### src/rtl/barcode_frame_serializer_pkg.sv
// Shared constants and FSM encoding for the barcode frame serializer.
// No ports.
package barcode_frame_serializer_pkg;

  localparam int DIGIT_W    = 4;
  localparam int DIGIT_BC_W = 11;
  localparam int GUARD_W    = 3;
  localparam logic [2:0] GUARD_PAT = 3'b101;

  typedef enum logic [1:0] {
    IDLE,
    GUARD_S,
    DATA,
    GUARD_E
  } state_t;

endpackage

### src/rtl/barcode_frame_serializer_if.sv
// Frame-in handshake plus bar-out stream bundle.
// master: digit source / bar sink; slave: serializer.
interface barcode_frame_serializer_if #(
  parameter int DIGITS = 4
);
  import barcode_frame_serializer_pkg::*;

  logic                      in_valid;
  logic                      in_ready;
  logic [DIGITS*DIGIT_W-1:0] digits;
  logic                      stall;
  logic                      bar_out;
  logic                      bar_valid;
  logic                      frame_start;
  logic                      frame_end;
  logic                      busy;

  modport master (
    output in_valid, digits, stall,
    input  in_ready, bar_out, bar_valid,
    input  frame_start, frame_end, busy
  );

  modport slave (
    input  in_valid, digits, stall,
    output in_ready, bar_out, bar_valid,
    output frame_start, frame_end, busy
  );

endinterface

### src/rtl/barcode_frame_serializer_enc.sv
// Combinational digit -> 11-bit bar pattern (MSB sent first).
// Ports: digit (4b in), pat (11b out).
module barcode_frame_serializer_enc (
  input  logic [3:0]  digit,
  output logic [10:0] pat
);

  assign pat = {2'b10,
                digit[3], ~digit[3],
                digit[2], ~digit[2],
                digit[1], ~digit[1],
                digit[0], ~digit[0],
                1'b0};

endmodule

### src/rtl/barcode_frame_serializer.sv
// Serialises a digit frame into a 1-bit/clk barcode with guards/checksum.
// Ports: clk, rst (async high), bus (slave: frame in, bar stream out).
module barcode_frame_serializer #(
  parameter int DIGITS    = 4,
  parameter bit GUARD_EN  = 1'b1,
  parameter bit CHKSUM_EN = 1'b1
) (
  input logic clk,
  input logic rst,
  barcode_frame_serializer_if.slave bus
);
  import barcode_frame_serializer_pkg::*;

  localparam int NDIG = DIGITS + int'(CHKSUM_EN);
  localparam int FW   = DIGITS * DIGIT_W;

  state_t       state, nstate;
  logic [3:0]   bit_cnt, nbit;
  logic [4:0]   dig_cnt, ndig;
  logic [FW-1:0] frame_q, fsrc;
  logic [3:0]   chk_q, chk_in, csrc, dsel;
  logic [10:0]  pat;
  logic         bo_q, bv_q, fs_q, fe_q;
  logic         rdy, acc, adv, upd;
  logic         nbo, nfe;

  // State/counters always describe the bit currently on bar_out.
  assign rdy = (state == IDLE) | (fe_q & ~bus.stall);
  assign acc = bus.in_valid & rdy;
  assign adv = bv_q & ~bus.stall;
  assign upd = acc | adv;

  always_comb begin
    chk_in = '0;
    for (int i = 0; i < DIGITS; i++)
      chk_in = chk_in + bus.digits[i*DIGIT_W +: DIGIT_W];
  end

  always_comb begin
    nstate = state;
    nbit   = bit_cnt;
    ndig   = dig_cnt;
    if (acc) begin
      nstate = GUARD_EN ? GUARD_S : DATA;
      nbit   = GUARD_EN ? 4'(GUARD_W-1) : 4'(DIGIT_BC_W-1);
      ndig   = '0;
    end else if (adv && fe_q) begin
      nstate = IDLE;
      nbit   = '0;
      ndig   = '0;
    end else if (adv) begin
      unique case (state)
        GUARD_S: begin
          if (bit_cnt == 4'd0) begin
            nstate = DATA;
            nbit   = 4'(DIGIT_BC_W-1);
          end else begin
            nbit = bit_cnt - 4'd1;
          end
        end
        DATA: begin
          if (bit_cnt != 4'd0) begin
            nbit = bit_cnt - 4'd1;
          end else if (dig_cnt == 5'(NDIG-1)) begin
            nstate = GUARD_E;
            nbit   = 4'(GUARD_W-1);
          end else begin
            ndig = dig_cnt + 5'd1;
            nbit = 4'(DIGIT_BC_W-1);
          end
        end
        GUARD_E: nbit = bit_cnt - 4'd1;
        default: ;
      endcase
    end
  end

  // On accept the frame is still on the bus, so select from it directly.
  always_comb begin
    fsrc = acc ? bus.digits : frame_q;
    csrc = acc ? chk_in : chk_q;
    dsel = '0;
    for (int i = 0; i < DIGITS; i++)
      if (ndig == 5'(i))
        dsel = fsrc[(DIGITS-1-i)*DIGIT_W +: DIGIT_W];
    if (CHKSUM_EN && ndig == 5'(DIGITS))
      dsel = csrc;
  end

  barcode_frame_serializer_enc u_enc (
    .digit (dsel),
    .pat   (pat)
  );

  always_comb begin
    nbo = 1'b0;
    unique case (nstate)
      GUARD_S, GUARD_E: nbo = GUARD_PAT[nbit[1:0]];
      DATA:             nbo = pat[nbit];
      default:          nbo = 1'b0;
    endcase
    if (GUARD_EN)
      nfe = (nstate == GUARD_E) && (nbit == 4'd0);
    else
      nfe = (nstate == DATA) && (nbit == 4'd0)
            && (ndig == 5'(NDIG-1));
  end

  always_ff @(posedge clk or posedge rst) begin
    if (rst) begin
      state   <= IDLE;
      bit_cnt <= '0;
      dig_cnt <= '0;
      frame_q <= '0;
      chk_q   <= '0;
      bo_q    <= 1'b0;
      bv_q    <= 1'b0;
      fs_q    <= 1'b0;
      fe_q    <= 1'b0;
    end else if (upd) begin
      state   <= nstate;
      bit_cnt <= nbit;
      dig_cnt <= ndig;
      bo_q    <= nbo;
      bv_q    <= (nstate != IDLE);
      fs_q    <= acc;
      fe_q    <= nfe;
      if (acc) begin
        frame_q <= bus.digits;
        chk_q   <= chk_in;
      end
    end
  end

  assign bus.in_ready    = rdy;
  assign bus.bar_out     = bo_q;
  assign bus.bar_valid   = bv_q;
  assign bus.frame_start = fs_q;
  assign bus.frame_end   = fe_q;
  assign bus.busy        = (state != IDLE);

endmodule

### src/flat_wrapper.sv
// flat-port wrapper written by rule: the top's interface ports become plain ports
module barcode_frame_serializer_flat import barcode_frame_serializer_pkg::*;
#(
  parameter int DIGITS    = 4,
  parameter bit GUARD_EN  = 1'b1,
  parameter bit CHKSUM_EN = 1'b1
)
  (clk, rst, bus_in_valid, bus_digits, bus_stall, bus_in_ready, bus_bar_out, bus_bar_valid, bus_frame_start, bus_frame_end, bus_busy);
  barcode_frame_serializer_if #(.DIGITS(DIGITS)) bus_i ();
  input logic clk;
  input logic rst;
  input wire logic [$bits(bus_i.in_valid)-1:0] bus_in_valid;
  input wire logic [$bits(bus_i.digits)-1:0] bus_digits;
  input wire logic [$bits(bus_i.stall)-1:0] bus_stall;
  output wire logic [$bits(bus_i.in_ready)-1:0] bus_in_ready;
  output wire logic [$bits(bus_i.bar_out)-1:0] bus_bar_out;
  output wire logic [$bits(bus_i.bar_valid)-1:0] bus_bar_valid;
  output wire logic [$bits(bus_i.frame_start)-1:0] bus_frame_start;
  output wire logic [$bits(bus_i.frame_end)-1:0] bus_frame_end;
  output wire logic [$bits(bus_i.busy)-1:0] bus_busy;
  assign bus_i.in_valid = bus_in_valid;
  assign bus_i.digits = bus_digits;
  assign bus_i.stall = bus_stall;
  assign bus_in_ready = bus_i.in_ready;
  assign bus_bar_out = bus_i.bar_out;
  assign bus_bar_valid = bus_i.bar_valid;
  assign bus_frame_start = bus_i.frame_start;
  assign bus_frame_end = bus_i.frame_end;
  assign bus_busy = bus_i.busy;
  barcode_frame_serializer #(.DIGITS(DIGITS), .GUARD_EN(GUARD_EN), .CHKSUM_EN(CHKSUM_EN)) u_core (.clk(clk), .rst(rst), .bus(bus_i));
endmodule
### config.mk
export PLATFORM = ihp-sg13g2
export DESIGN_NAME = barcode_frame_serializer_flat
export DESIGN_NICKNAME = d
export VERILOG_FILES = /design/src/rtl/barcode_frame_serializer_pkg.sv /design/src/rtl/barcode_frame_serializer_if.sv /design/src/rtl/barcode_frame_serializer_enc.sv /design/src/rtl/barcode_frame_serializer.sv /design/src/flat_wrapper.sv
export SDC_FILE = /design/constraint.sdc
export NUM_CORES = 1
export LEC_CHECK = 0
export BUFFER_PORTS_ARGS = -buffer_cell sg13g2_buf_2
export CORE_ASPECT_RATIO = 0.7
export CORE_MARGIN = 17
export CORE_UTILIZATION = 40
export CTS_BUF_LIST = sg13g2_buf_8
export DETAILED_ROUTE_END_ITERATION = 8
export GPL_TIMING_DRIVEN = 0
export SETUP_SLACK_MARGIN = 0.2
export SLEW_MARGIN = 20
export SYNTH_ARGS = -nofsm -noshare
export SYNTH_HDL_FRONTEND = slang
export SYNTH_SLANG_ARGS = --single-unit
### constraint.sdc
create_clock -name clk -period 1.8 [get_ports clk]
set_input_delay 0.09 -clock clk [delete_from_list [all_inputs] [get_ports clk]]
set_output_delay 0.09 -clock clk [all_outputs]
set_load 0.1 [all_outputs]
; ---- Word level (Yosys, flattened, before mapping)
; Index checks and enable logic that the tools add are counted.
; W data, S select, Z words.
[totals]
ff_bits = 35
[classes]
n_reduce_logical = 10
muxes = 32
n_eq_ne = 11
n_lt_le_gt_ge = 2
n_bitwise = 10
n_addsub = 5
[op_table]
columns = op, n
row1 = $mux W4, 12
row2 = $mux W5, 6
row3 = $mux W16, 1
row4 = $add A4 B4 Y4, 3
row5 = $mux W2, 6
row6 = $pmux W4 S3, 1
row7 = $eq A5 B2 Y1 const B, 2
row8 = $eq A5 B3 Y1 const B, 2
row9 = $eq A2 B2 Y1 const B, 4
row10 = $logic_not A4 Y1, 2
row11 = $add A5 B1 Y5 const B, 1
row12 = $eq A5 B1 Y1 const B, 1
row13 = $logic_not A5 Y1, 1
row14 = $lt A4 B5 Y1 const B, 1
row15 = $not A1 Y1, 5
row16 = $bmux W1 S4, 1
row17 = $eq A2 B1 Y1 const B, 2
row18 = $pmux W2 S2, 1
row19 = $reduce_bool A2 Y1, 2
row20 = $reduce_bool A4 Y1, 1
row21 = $sub A4 B1 Y4 const B, 1
row22 = $and A1 B1 Y1, 3
row23 = $lt A2 B3 Y1 const B, 1
row24 = $bmux W1 S2, 1
row25 = 6 further kinds, 9

; ---- Depth between registers and ports, before layout
; Gate-level depths: netlist of run 1.
[logic_depth]
ltp_word = 17
ltp_mapped = 11
ltp_nobuf = 11

; ---- Cells and area by module
; A second synthesis of run 1 with hierarchy kept.
[hier_totals]
cells_unflattened = 287
area_unflattened_um2 = 4383.4
[modules_own_cells]
columns = mod, area_per_inst_um2, cells_each, n_inst
row1 = barcode_frame_serializer, 4289.1, 274, 1
row2 = barcode_frame_serializer_enc, 94.3, 13, 1

; ---- Least setup slack after synthesis of run 1
; OpenSTA, ideal clock, no wires.
[synth_timing]
path_type = reg-to-reg
from = register u_core.bv_q (netlist: u_core.bus.bar_valid)
to = register u_core.bo_q (netlist: u_core.bus.bar_out)
arrival_time_ns = 1.848
slack_ns = -0.175
n_path_buf = 0
required_time_ns = 1.673
stages_incl_launch_ff = 10
setup_ns = 0.127
cell_sequence = dfrbpq_1 nor2b_2 nand4_1 xnor2_1 a221oi_1 a221oi_1 nand4_1 nor2b_1 nor4_1 a21oi_1
[synth_via]
elab_chain_cells = 14
[synth_rtl]
columns = item, line_no
row1 = "start, declared", barcode_frame_serializer.sv:23  ; logic bo_q, bv_q, fs_q, fe_q;
row2 = "start signal, assigned", barcode_frame_serializer.sv:125  ; bv_q <= (nstate != IDLE);
row3 = $and A1 B1 Y1 *, barcode_frame_serializer.sv:30  ; assign adv = bv_q & ~bus.stall;
row4 = $mux W5 / $logic_and A1 B1 Y1 (equally long branches), "barcode_frame_serializer.sv:51, barcode_frame_serializer.sv:47"
row5 = $mux W5, barcode_frame_serializer.sv:47  ; end else if (adv && fe_q) begin
row6 = $mux W5, barcode_frame_serializer.sv:43  ; if (acc) begin
row7 = $logic_not A5 Y1, barcode_frame_serializer.sv:84  ; if (ndig == 5'(i))
row8 = $mux W4 (4 in series), barcode_frame_serializer.sv:84
row9 = $mux W4, barcode_frame_serializer.sv:86  ; if (CHKSUM_EN && ndig == 5'(DIGITS))
row10 = "$not A1 Y1, on equally long branches", -
row11 = $bmux W1 S4, barcode_frame_serializer.sv:99  ; DATA: nbo = pat[nbit];
row12 = $mux W1 (implied by the code), barcode_frame_serializer.sv:99
row13 = $pmux W1 S2, barcode_frame_serializer.sv:97  ; unique case (nstate)
row14 = "end signal, assigned", barcode_frame_serializer.sv:124  ; bo_q <= nbo;
row15 = "end, declared", barcode_frame_serializer.sv:23
; Mark *: on every way between the ends. The rest lies on a longest branch, timed or not. The select of a mux whose other input is x is not followed.
; A chain may end at the register's enable or synchronous reset.

; ---- Final worst setup path of run 1
[layout_timing]
from = register u_core.state[1]
to = output bus_in_ready
[layout_via]
elab_chain_cells = 2
[layout_rtl]
columns = item, line_no
row1 = "start, declared", barcode_frame_serializer.sv:17  ; state_t state, nstate;
row2 = "start signal, assigned", barcode_frame_serializer.sv:121  ; state <= nstate;
row3 = $logic_not A2 Y1, barcode_frame_serializer.sv:28  ; assign rdy = (state == IDLE) | (fe_q & ~bus.stall);
row4 = $or A1 B1 Y1, barcode_frame_serializer.sv:28
row5 = "end, declared", flat_wrapper.sv:15  ; output wire logic [$bits(bus_i.in_ready)-1:0] bus_in_ready;
; Every way passes these cells.

==> results of run 1 <==
-- worst paths after layout --
path | from | end | slack [ns]
worst max register to register | u_core.dig_cnt[1] | u_core.bus.bar_out | -0.06
worst min-delay path | bus_stall | u_core.bus.bar_valid | 0.16
min in group asynchronous | rst | u_core.frame_q[15] | 0.37
worst max-delay path | u_core.state[1] | bus_in_ready | -0.07
worst min register to register | u_core.chk_q[3] | u_core.chk_q[3] | 0.29
max in group asynchronous | rst | u_core.frame_q[5] | 0.83
-- metrics by stage --
step | setup slack, ns | power [µW] | instances | utilization, %
after CTS | 0.0684 | 3930 | 380 | 53.9
after floorplan | 0.0116 | 2600 | 276 | -
final | -0.0709 | 4080 | 387 | 55.4
after global routing | -0.189 | 4290 | 387 | 55.4
after global placement | -0.216 | 2890 | 301 | 44.1
after detailed placement | -0.930 | 2930 | 313 | 44.9
-- layer usage --
metal | global-route usage, % | routed length, µm | share of wire [%]
Metal3 | 13.2 | 4800 | 48
Metal5 | 0 | 0 | 0
Metal2 | 16.1 | 4960 | 50
Metal4 | 0.0486 | 186 | 1.9
-- synth_stat cells --
master	n
a21o_1	7
a21oi_1	16
a221oi_1	7
a22oi_1	5
and2_1	13
and3_1	1
and4_1	5
buf_1	1
buf_4	6
buf_8	1
dfrbpq_1	35
inv_1	20
inv_2	1
mux2_1	16
mux2_2	2
nand2_1	16
nand2b_1	5
nand2b_2	1
nand3_1	9
nand3b_1	7
nand4_1	9
nor2_1	20
nor2b_1	9
nor2b_2	1
nor3_1	8
nor4_1	2
nor4_2	2
o21ai_1	19
or2_1	7
or3_1	1
or4_1	1
xnor2_1	19
xor2_1	4
-- final cells by class --
| cell class | count | area [µm²] | share of cell area [%] |
|---|---|---|---|
| sequential | 35 | 1720 | 30.3 |
| inverter | 21 | 145 | 2.56 |
| timing repair buffer | 97 | 987 | 17.4 |
| multi-input combinational | 212 | 2410 | 42.5 |
| buffer | 8 | 171 | 3.00 |
| clock buffer | 9 | 212 | 3.74 |
| clock inverter | 5 | 27.2 | 0.479 |
-- what timing repair did --
item | 4_1_cts | 5_1_grt
gates resized for setup | 38 | 17
setup endpoints to repair | 15 | 4
setup buffers | 53 | 7
pin swaps | 15 | 7
-- worst reg2reg max path: cells and delay by family, from the launching register on --
family	cells	stage delay, ns
compound gates	4	0.37
buf+inv	3	0.31
flops	1	0.17
mux	2	0.35
simple gates	2	0.54
-- power by group --
part / total (µW) / internal (µW) / switching [µW]
registers: 1600 / 1500 / 101
clock network: 597 / 375 / 223
logic: 1880 / 902 / 979
total: 4080 / 2780 / 1300
-- cell families after synthesis --
| family | synth area share (%) |
|---|---|
| AOI/OAI and AO/OA | 13.1 |
| xor gates and xnor gates | 7.78 |
| buffers and inverters | 5.45 |
| DFF | 40.0 |
| muxes | 7.70 |
| and+or+nand+nor | 26.0 |
-- sequential cells by signal, summed over array words and instances, names as in the netlist --
register / count
u_core.bit_cnt: 4
u_core.bus.bar_out: 1
u_core.bus.bar_valid: 1
u_core.bus.frame_end: 1
u_core.bus.frame_start: 1
u_core.chk_q: 4
u_core.dig_cnt: 5
u_core.frame_q: 16
u_core.state: 2
==> results.toml, run 1 <==
[global_route]
grt_overflow_total = 0
grt_usage_pct = 7.27
grt_antenna_before_repair = 0
grt_pass1_vias = 2448
grt_max_degree = 9
grt_pass1_wl_um = 15400

[drt]
ant_nets = 0
drt_iter0_drc = 132
vias = 2353
drt_pre_antenna_iters = 4
vias_per_cell = 6.08
remaining_drc_errors = 0
wl_per_cell_um = 25.7
routed_wirelength_um = 9950

[sta]
max_clock_freq_mhz = 535
tightest_slew_ns = 0.470
hold_viol_final = 0
setup_viol = 2
setup-tns-final_ns = -0.129
finClkSkew_ns = 0.00132
rsz0062_at_grt = "true"
fanout_violations = 0
maxSlewHeadroom_pct = 81.3
fin_crit_sh_pct = 104
whs_ns = 0.157
drv_slew = 0
period_minus_slack_ns = 1.87
fin_ws_ns = -0.0709

[placed_design]
port_buffers = 25
gp_congestion = 0.460
placed_area_mm2 = 0.00461
dp_hpwl_um = 6720

[power]
ir_drop_mv = 10.6
p_leak_uw = 0.326
powerDensity_mw_per_mm2 = 719

[floorplan]
rows = 22
io_pins = 26
die_h_um = 121
die_area_mm2 = 0.0190
start_util_pct = 41.8
coreArea_mm2 = 0.0103
taps = 0
die_x_um = 158

[worst_setup_path]
crit_cells = 19
setup.worst_path.end_class = "output port"
cpPeakStageDelay_ns = 0.21
cp_data_required_time_ns = 1.71
worstRegToRegCells = 11
startpoint_type = "flop"
critPathMaxFanout = 4
cp_slowest_cell = "dfrbpq_2"
crit_arrival_ns = 1.78
path_class = "reg2out"
critPathTopFamily = "buffers and inverters"
path_buf_inv = 17
cpMostUsedCell = "buf_1"
cp_cell_sequence = "nor2_2 > buf_1 > buf_1 > buf_2 > buf_2 > buf_1 > buf_1 > buf_1 > buf_1 > buf_1 > buf_1 > buf_2 > buf_2 > buf_2 > buf_2 > buf_1 > buf_1 > or2_1 > buf_8"

[synth]
netlist.area_leader.share_pct = 40.0
synthCells = 276
yosys_register_bits = 35
synth_fp_nets = 296
yosysSeqAreaShare_pct = 40.0
yosys_warnings = 1
synth_area_mm2 = 0.00429
synth.area.top_cells = "dfrbpq_1 40%, mux2_1 6.8%, xnor2_1 6.4%"
synth_cell_type_count = 33
synth_largest_area_cell = "dfrbpq_1"
syn_area_per_cell_um2 = 15.5

[clocking]
htreeDepth = 3
cts_root_buf = "buf_8"
cts_hold_buf = 0
clk_latency_ns = 0.17
clk_pin_slew_ns = 0.03
cts.sinks = 35
cts_buffers = 9
cts_tree = "done"
clk_path_buf_depth = 2

[final_layout]
final_cell_mix = "52 x buf_1, 37 x buf_2, 31 x dfrbpq_1"
synthToLayoutAreaGrowth_pct = 32.3
drive_gt1_share_pct = 22.5
fillCellCount = 574
nets = 404
antenna_cells = 0
layout_commonest_cell = "buf_1"
postLayoutCellArea_mm2 = 0.00568

[worst_hold_path]
min_path_cells = 3
hp-class = "in2reg"

[status]
violations = "negative setup slack"
status = "finished with violations"

[job]
cap_violations = 0
(Power assumes the default switching activity.)
==> run 2: changes to the inputs <==
--- a/config.mk
+++ b/config.mk
@@ -10,10 +10,12 @@
 export CORE_MARGIN = 17
 export CORE_UTILIZATION = 40
 export CTS_BUF_LIST = sg13g2_buf_8
+export CTS_CLUSTER_DIAMETER = 80
 export DETAILED_ROUTE_END_ITERATION = 8
 export GPL_TIMING_DRIVEN = 0
 export SETUP_SLACK_MARGIN = 0.2
 export SLEW_MARGIN = 20
 export SYNTH_ARGS = -nofsm -noshare
 export SYNTH_HDL_FRONTEND = slang
+export SYNTH_HIERARCHICAL = 1
 export SYNTH_SLANG_ARGS = --single-unit
==> run 2 against run 1 <==
  * The run still ends with negative setup slack unresolved
  * Via count fell by 10%
  * Critical path type is now reg2reg
  * Critical endpoint is now u_core/bus.bar_out
  * Combinational power down 93%
  * Worst hold slack worse by 0.020 ns
  * Die area increased by 1.6%
  * Core utilization shrank 6.3 points
  * Area after synthesis grew 2.2%
  * Final area fell by 10%
==> results.toml, run 2 <==
[status]
status = "finished with violations"
violations = "negative setup slack"

[synth]
synth_largest_area_cell = "dfrbpq_1"
yosysSeqAreaShare_pct = 39.1
syn_area_per_cell_um2 = 15.3
yosys_register_bits = 35
synth_ff_type = "dfrbpq_1"
synth_common_cells = "35 x dfrbpq_1, 27 x mux2_1, 23 x nand2_1, 23 x o21ai_1, 21 x inv_1"
synthCells = 287
synth.area.top_cells = "dfrbpq_1 39%, mux2_1 11%, xnor2_1 5.6%"
netlist.area_leader.share_pct = 39.1
synth_cell_type_count = 35
synth_most_common_cell = "dfrbpq_1"
synth_area_mm2 = 0.00438
yosys_warnings = 5

[drt]
highest_layer = "Metal4"
vias_per_cell = 5.99
drt_pre_antenna_iters = 4
wl_metal4_um = 163
remaining_drc_errors = 0
routed_wirelength_um = 8180
drt_iter0_drc = 82
wl_per_cell_um = 23.2
wl_metal2_um = 3830
dr_wl_metal3_um = 4190
ant_nets = 0
vias = 2110

[worst_setup_path]
startpoint_type = "flop"
path_class = "reg2reg"
setup.worst_path.end_class = "flop"
cp_data_required_time_ns = 1.83
timing.rr.end = "u_core/bus.bar_out"
critPathMaxFanout = 4
reg2reg_slack_ns = -0.32
crit_arrival_ns = 2.15
worstRegToRegCells = 16
r2r_start = "u_core/bit_cnt[1]"

[sta]
fin_ws_ns = -0.322
setup_viol = 1
maxSlewHeadroom_pct = 82.9
finClkSkew_ns = 0.00234
period_minus_slack_ns = 2.12
hold_viol_final = 0
max_clock_freq_mhz = 471
tightest_slew_ns = 0.429
whs_ns = 0.137
rsz0062_at_grt = "true"
drv_slew = 0
fin_crit_sh_pct = 118
fanout_violations = 0

[clocking]
clk_path_buf_depth = 2
cts_hold_buf = 0
clk_pin_slew_ns = 0.03
clk_latency_ns = 0.17
cts_buffers = 9
cts_tree = "done"
cts.sinks = 35
htreeDepth = 3
cts_root_buf = "buf_8"

[placed_design]
gp_congestion = 0.472
placed_area_mm2 = 0.00470
dp_hpwl_um = 6230
port_buffers = 22
dp_slack_ns = -0.471

[final_layout]
largest_register_ffs = 16
post-route-util_pct = 49.1
synthToLayoutAreaGrowth_pct = 16.2
layout_commonest_cell = "buf_1"
reg_top3 = "u_core/frame_q x16, u_core/dig_cnt x5"
postLayoutCellArea_mm2 = 0.00509
final_cell_mix = "34 x buf_1, 29 x buf_2, 28 x dfrbpq_1"
drive_gt1_share_pct = 17.3
antenna_cells = 0
nets = 369
fillCellCount = 614
top_register = "u_core/frame_q"

[global_route]
grt_pass1_vias = 2202
grt_overflow_total = 0
grt_antenna_before_repair = 0
grt_pass1_wl_um = 12900
grt_max_degree = 9
grt_usage_pct = 5.86

[worst_hold_path]
hp-class = "in2reg"
hold_path.startpoint = "bus_digits[7]"
whs_endpoint = "u_core/frame_q[7]"
min_path_cells = 2

[job]
cap_violations = 0

[floorplan]
start_util_pct = 42.2
io_pins = 26
die_h_um = 122
rows = 22
coreArea_mm2 = 0.0104
taps = 0
die_area_mm2 = 0.0193
die_x_um = 159

[power]
powerDensity_mw_per_mm2 = 346
p_leak_uw = 0.356
ir_drop_mv = 2.96
run 2: routing by layer:
| layer | vias up | global-route usage, % |
|---|---|---|
| Metal5 | - | 0 |
| Metal4 | 0 | 0 |
| Metal3 | 32 | 10.9 |
| Metal2 | 955 | 12.8 |
| Metal1 | 1123 | - |
run 2: what timing repair did:
action	4_1_cts	5_1_grt
gates resized for setup	8	8
setup endpoints to repair	4	2
pin swaps	7	2
setup buffers	13	1
run 2: critical path: stages, from the launching register on:
cell	delay, ns
dfrbpq_2	0.19
or3_1	0.19
nor4_2	0.20
buf_1	0.12
buf_1	0.06
buf_1	0.06
buf_1	0.06
nand3_1	0.08
o21ai_1	0.08
o21ai_1	0.20
nand2b_1	0.13
nand3_1	0.09
buf_1	0.09
inv_1	0.03
mux4_1	0.18
mux2_1	0.12
o21ai_1	0.10
run 2: cell type report:
| class | instances | area (µm²) | area share (%) |
|---|---|---|---|
| tie | 3 | 21.8 | 0.427 |
| multi-input combinational | 208 | 2400 | 47.0 |
| sequential | 35 | 1730 | 33.9 |
| buffer | 17 | 138 | 2.71 |
| inverter | 25 | 143 | 2.81 |
| clock inverter | 5 | 27.2 | 0.534 |
| timing repair buffer | 50 | 430 | 8.44 |
| clock buffer | 9 | 212 | 4.17 |
run 2: power breakdown:
part           total [µW]  internal (µW)  switching, µW
registers            1040           1040              0
logic                 131           57.5           73.5
clock network         594            375            219
total                1770           1470            292
run 2: logic make-up after synthesis:
group	synth area share (%)
other	0.331
AND/OR/NAND/NOR	23.0
XOR/XNOR	6.95
multiplexers	12.9
AO/OA/AOI/OAI	11.3
flip-flops	39.1
buffers and inverters	6.42
run 2: how the worst max path moves through the flow:
stage	startpoint	endpoint	slack [ns]
6_report	u_core/bit_cnt[1]	u_core/bus.bar_out	-0.32
5_1_grt	u_core/bit_cnt[1]	u_core/bus.bar_out	-0.47
4_1_cts	u_core/bit_cnt[1]	u_core/bus.bar_out	-0.25
3_5_place_dp	u_core/state[0]	u_core/bus.bar_out	-0.47
3_3_place_gp	u_core/state[0]	u_core/bus.bar_out	-0.41
2_1_floorplan	u_core/bus.bar_valid	u_core/bus.bar_out	-0.09
run 2: stage by stage:
step | instances | TNS (ns) | power (µW)
2_1_floorplan | 288 | -0.0869 | 1140
3_3_place_gp | 310 | -0.410 | 1170
3_5_place_dp | 324 | -0.488 | 1180
4_1_cts | 351 | -0.255 | 1770
5_1_grt | 352 | -0.465 | 1820
6_report | 352 | -0.322 | 1770
==> run 3: changes to the inputs <==
--- a/config.mk
+++ b/config.mk
@@ -13,6 +13,7 @@
 export CTS_CLUSTER_DIAMETER = 80
 export DETAILED_ROUTE_END_ITERATION = 8
 export GPL_TIMING_DRIVEN = 0
+export RECOVER_POWER = 25
 export SETUP_SLACK_MARGIN = 0.2
 export SLEW_MARGIN = 20
 export SYNTH_ARGS = -nofsm -noshare
==> run 3 against run 2 <==
  * The flow still finishes with violations (negative setup slack)
  * First-iteration DRC count rose by 7.3%
  * Count of clock-buffer cells in the layout unchanged
  * Setup slack worse by 0.0025 ns
  * Clock power barely moved
  * Die area did not move
  * Fmax shrank 0.12%
  * Sequential share of layout area hardly changed
  * Non-clock buffer count stayed put
  * Global-route usage did not move
  * Sequential power about the same
  * Wire length about the same
  * Critical path depth is the same
  * Largest power group unchanged
==> results.toml, run 3 (synthesis gave the netlist of run 2 again) <==
[status]
status = "finished with violations"
violations = "negative setup slack"

[final_layout]
top_register = "u_core/frame_q"
final_cell_mix = "36 x buf_1, 28 x dfrbpq_1, 27 x buf_2, 27 x mux2_1, 26 x inv_1"
reg_top3 = "u_core/frame_q x16, u_core/dig_cnt x5"
synthToLayoutAreaGrowth_pct = 16.1
postLayoutCellArea_mm2 = 0.00509
antenna_cells = 0
post-route-util_pct = 49.1
nets = 369
layout_commonest_cell = "buf_1"
drive_gt1_share_pct = 16.8
largest_register_ffs = 16

[worst_setup_path]
cpMostUsedCell = "buf_1"
cp_slowest_cell = "nor4_2"
cp_data_required_time_ns = 1.83
critPathTopFamily = "simple AND/OR/NAND/NOR gates"
path_class = "reg2reg"
path_buf_inv = 6
crit_path_start = "u_core/bit_cnt[1]"
critPathMaxFanout = 4
startpoint_type = "flop"
cpPeakStageDelay_ns = 0.20
cp_cell_sequence = "or3_1 > nor4_2 > buf_1 > buf_1 > buf_1 > buf_1 > nand3_1 > o21ai_1 > o21ai_1 > nand2b_1 > nand3_1 > buf_1 > inv_1 > mux4_1 > mux2_1 > o21ai_1"
setup.worst_path.end_class = "flop"
r2r_start = "u_core/bit_cnt[1]"
crit_arrival_ns = 2.16

[placed_design]
placed_area_mm2 = 0.00470
dp_hpwl_um = 6230
port_buffers = 22
gp_congestion = 0.472
dp_slack_ns = -0.471

[clocking]
clk_latency_ns = 0.17
cts_tree = "done"
cts_root_buf = "buf_8"
cts_buffers = 9
cts.sinks = 35
clk_pin_slew_ns = 0.03
clk_path_buf_depth = 2
htreeDepth = 3
cts_hold_buf = 0

[floorplan]
rows = 22
io_pins = 26
die_x_um = 159
start_util_pct = 42.2
die_h_um = 122
coreArea_mm2 = 0.0104
taps = 0
die_area_mm2 = 0.0193

[drt]
vias_per_cell = 5.97
remaining_drc_errors = 0
drt_pre_antenna_iters = 4
ant_nets = 0
vias = 2103
wl_per_cell_um = 23.3
routed_wirelength_um = 8190
drt_iter0_drc = 88
dr_wl_metal3_um = 4190
wl_metal2_um = 3860
highest_layer = "Metal4"
wl_metal4_um = 137

[sta]
setup_viol = 1
tightest_slew_ns = 0.424
period_minus_slack_ns = 2.12
rsz0062_at_grt = "true"
drv_slew = 0
fanout_violations = 0
hold_viol_final = 0
finClkSkew_ns = 0.00234
fin_ws_ns = -0.324
max_clock_freq_mhz = 471
fin_crit_sh_pct = 118
maxSlewHeadroom_pct = 83.1

[power]
finalPower_uw = 1760
ir_drop_mv = 2.96
p_leak_uw = 0.355
powerDensity_mw_per_mm2 = 347

[global_route]
grt_antenna_before_repair = 0
grt_pass1_wl_um = 12900
grt_pass1_vias = 2202
grt_overflow_total = 0
grt_usage_pct = 5.86
grt_max_degree = 9

[worst_hold_path]
hold_path.startpoint = "bus_digits[7]"
hp-class = "in2reg"

[job]
cap_violations = 0
==> run 3: cell types whose count changed in the layout (fill, tap and decap cells not counted) <==
cell,delta
buf_1,+2
buf_2,-2
==> run 3: final cells by class <==
class                   instances  area [µm²]
repair buffers                 50         426
tie cells                       3        21.8
inverters                      25         143
clock inverters                 5        27.2
plain buffers                  17         138
flip-flops and latches         35        1730
fillers                       615        5290
multi-input cells             208        2400
clock buffers                   9         212
==> run 3: path summary, 6_finish.rpt <==
check,end,slack [ns],cells after the start
setup / recovery,u_core/bus.bar_out,-0.32,16
hold / removal,u_core/frame_q[7],0.14,2
setup reg to reg,u_core/bus.bar_out,-0.32,16
hold reg to reg,u_core/chk_q[3],0.29,2
max in group asynchronous,u_core/chk_q[3],0.94,5
min in group asynchronous,u_core/frame_q[3],0.27,3
==> run 3: stage by stage <==
stage,hold slack [ns],cells,TNS [ns]
final,0.138,352,-0.324
after detailed placement,0.281,324,-0.488
after global placement,0.276,310,-0.410
after floorplan,0.228,288,-0.0869
after global routing,0.132,352,-0.465
after CTS,0.127,351,-0.255
==> run 3: worst reg2reg max path, delay by kind of cell (launching register included) <==
family	cells	stage delay [ns]
multiplexers	2	0.30
AND/OR/NAND/NOR	5	0.69
flip-flops	1	0.19
buffers and inverters	6	0.42
AO/OA/AOI/OAI	3	0.38
==> run 3: layer usage <==
layer	track usage (%)	vias to the layer above
Metal2	12.8	952
Metal3	10.9	28
Metal1	-	1123
Metal5	0	-
Metal4	0	0
==> run 3: where the power goes <==
part,internal [µW],switching [µW],total (µW)
Clock,375,218,593
Sequential,1040,0,1040
Combinational,57.5,73.7,131
Total,1470,292,1760
==> run 3: repair_timing <==
action	4_1_cts	5_1_grt
cloned	0	0
gates resized for setup	8	8
pin swaps	7	2
endpoints found under the setup margin	4	2
setup buffers	13	1
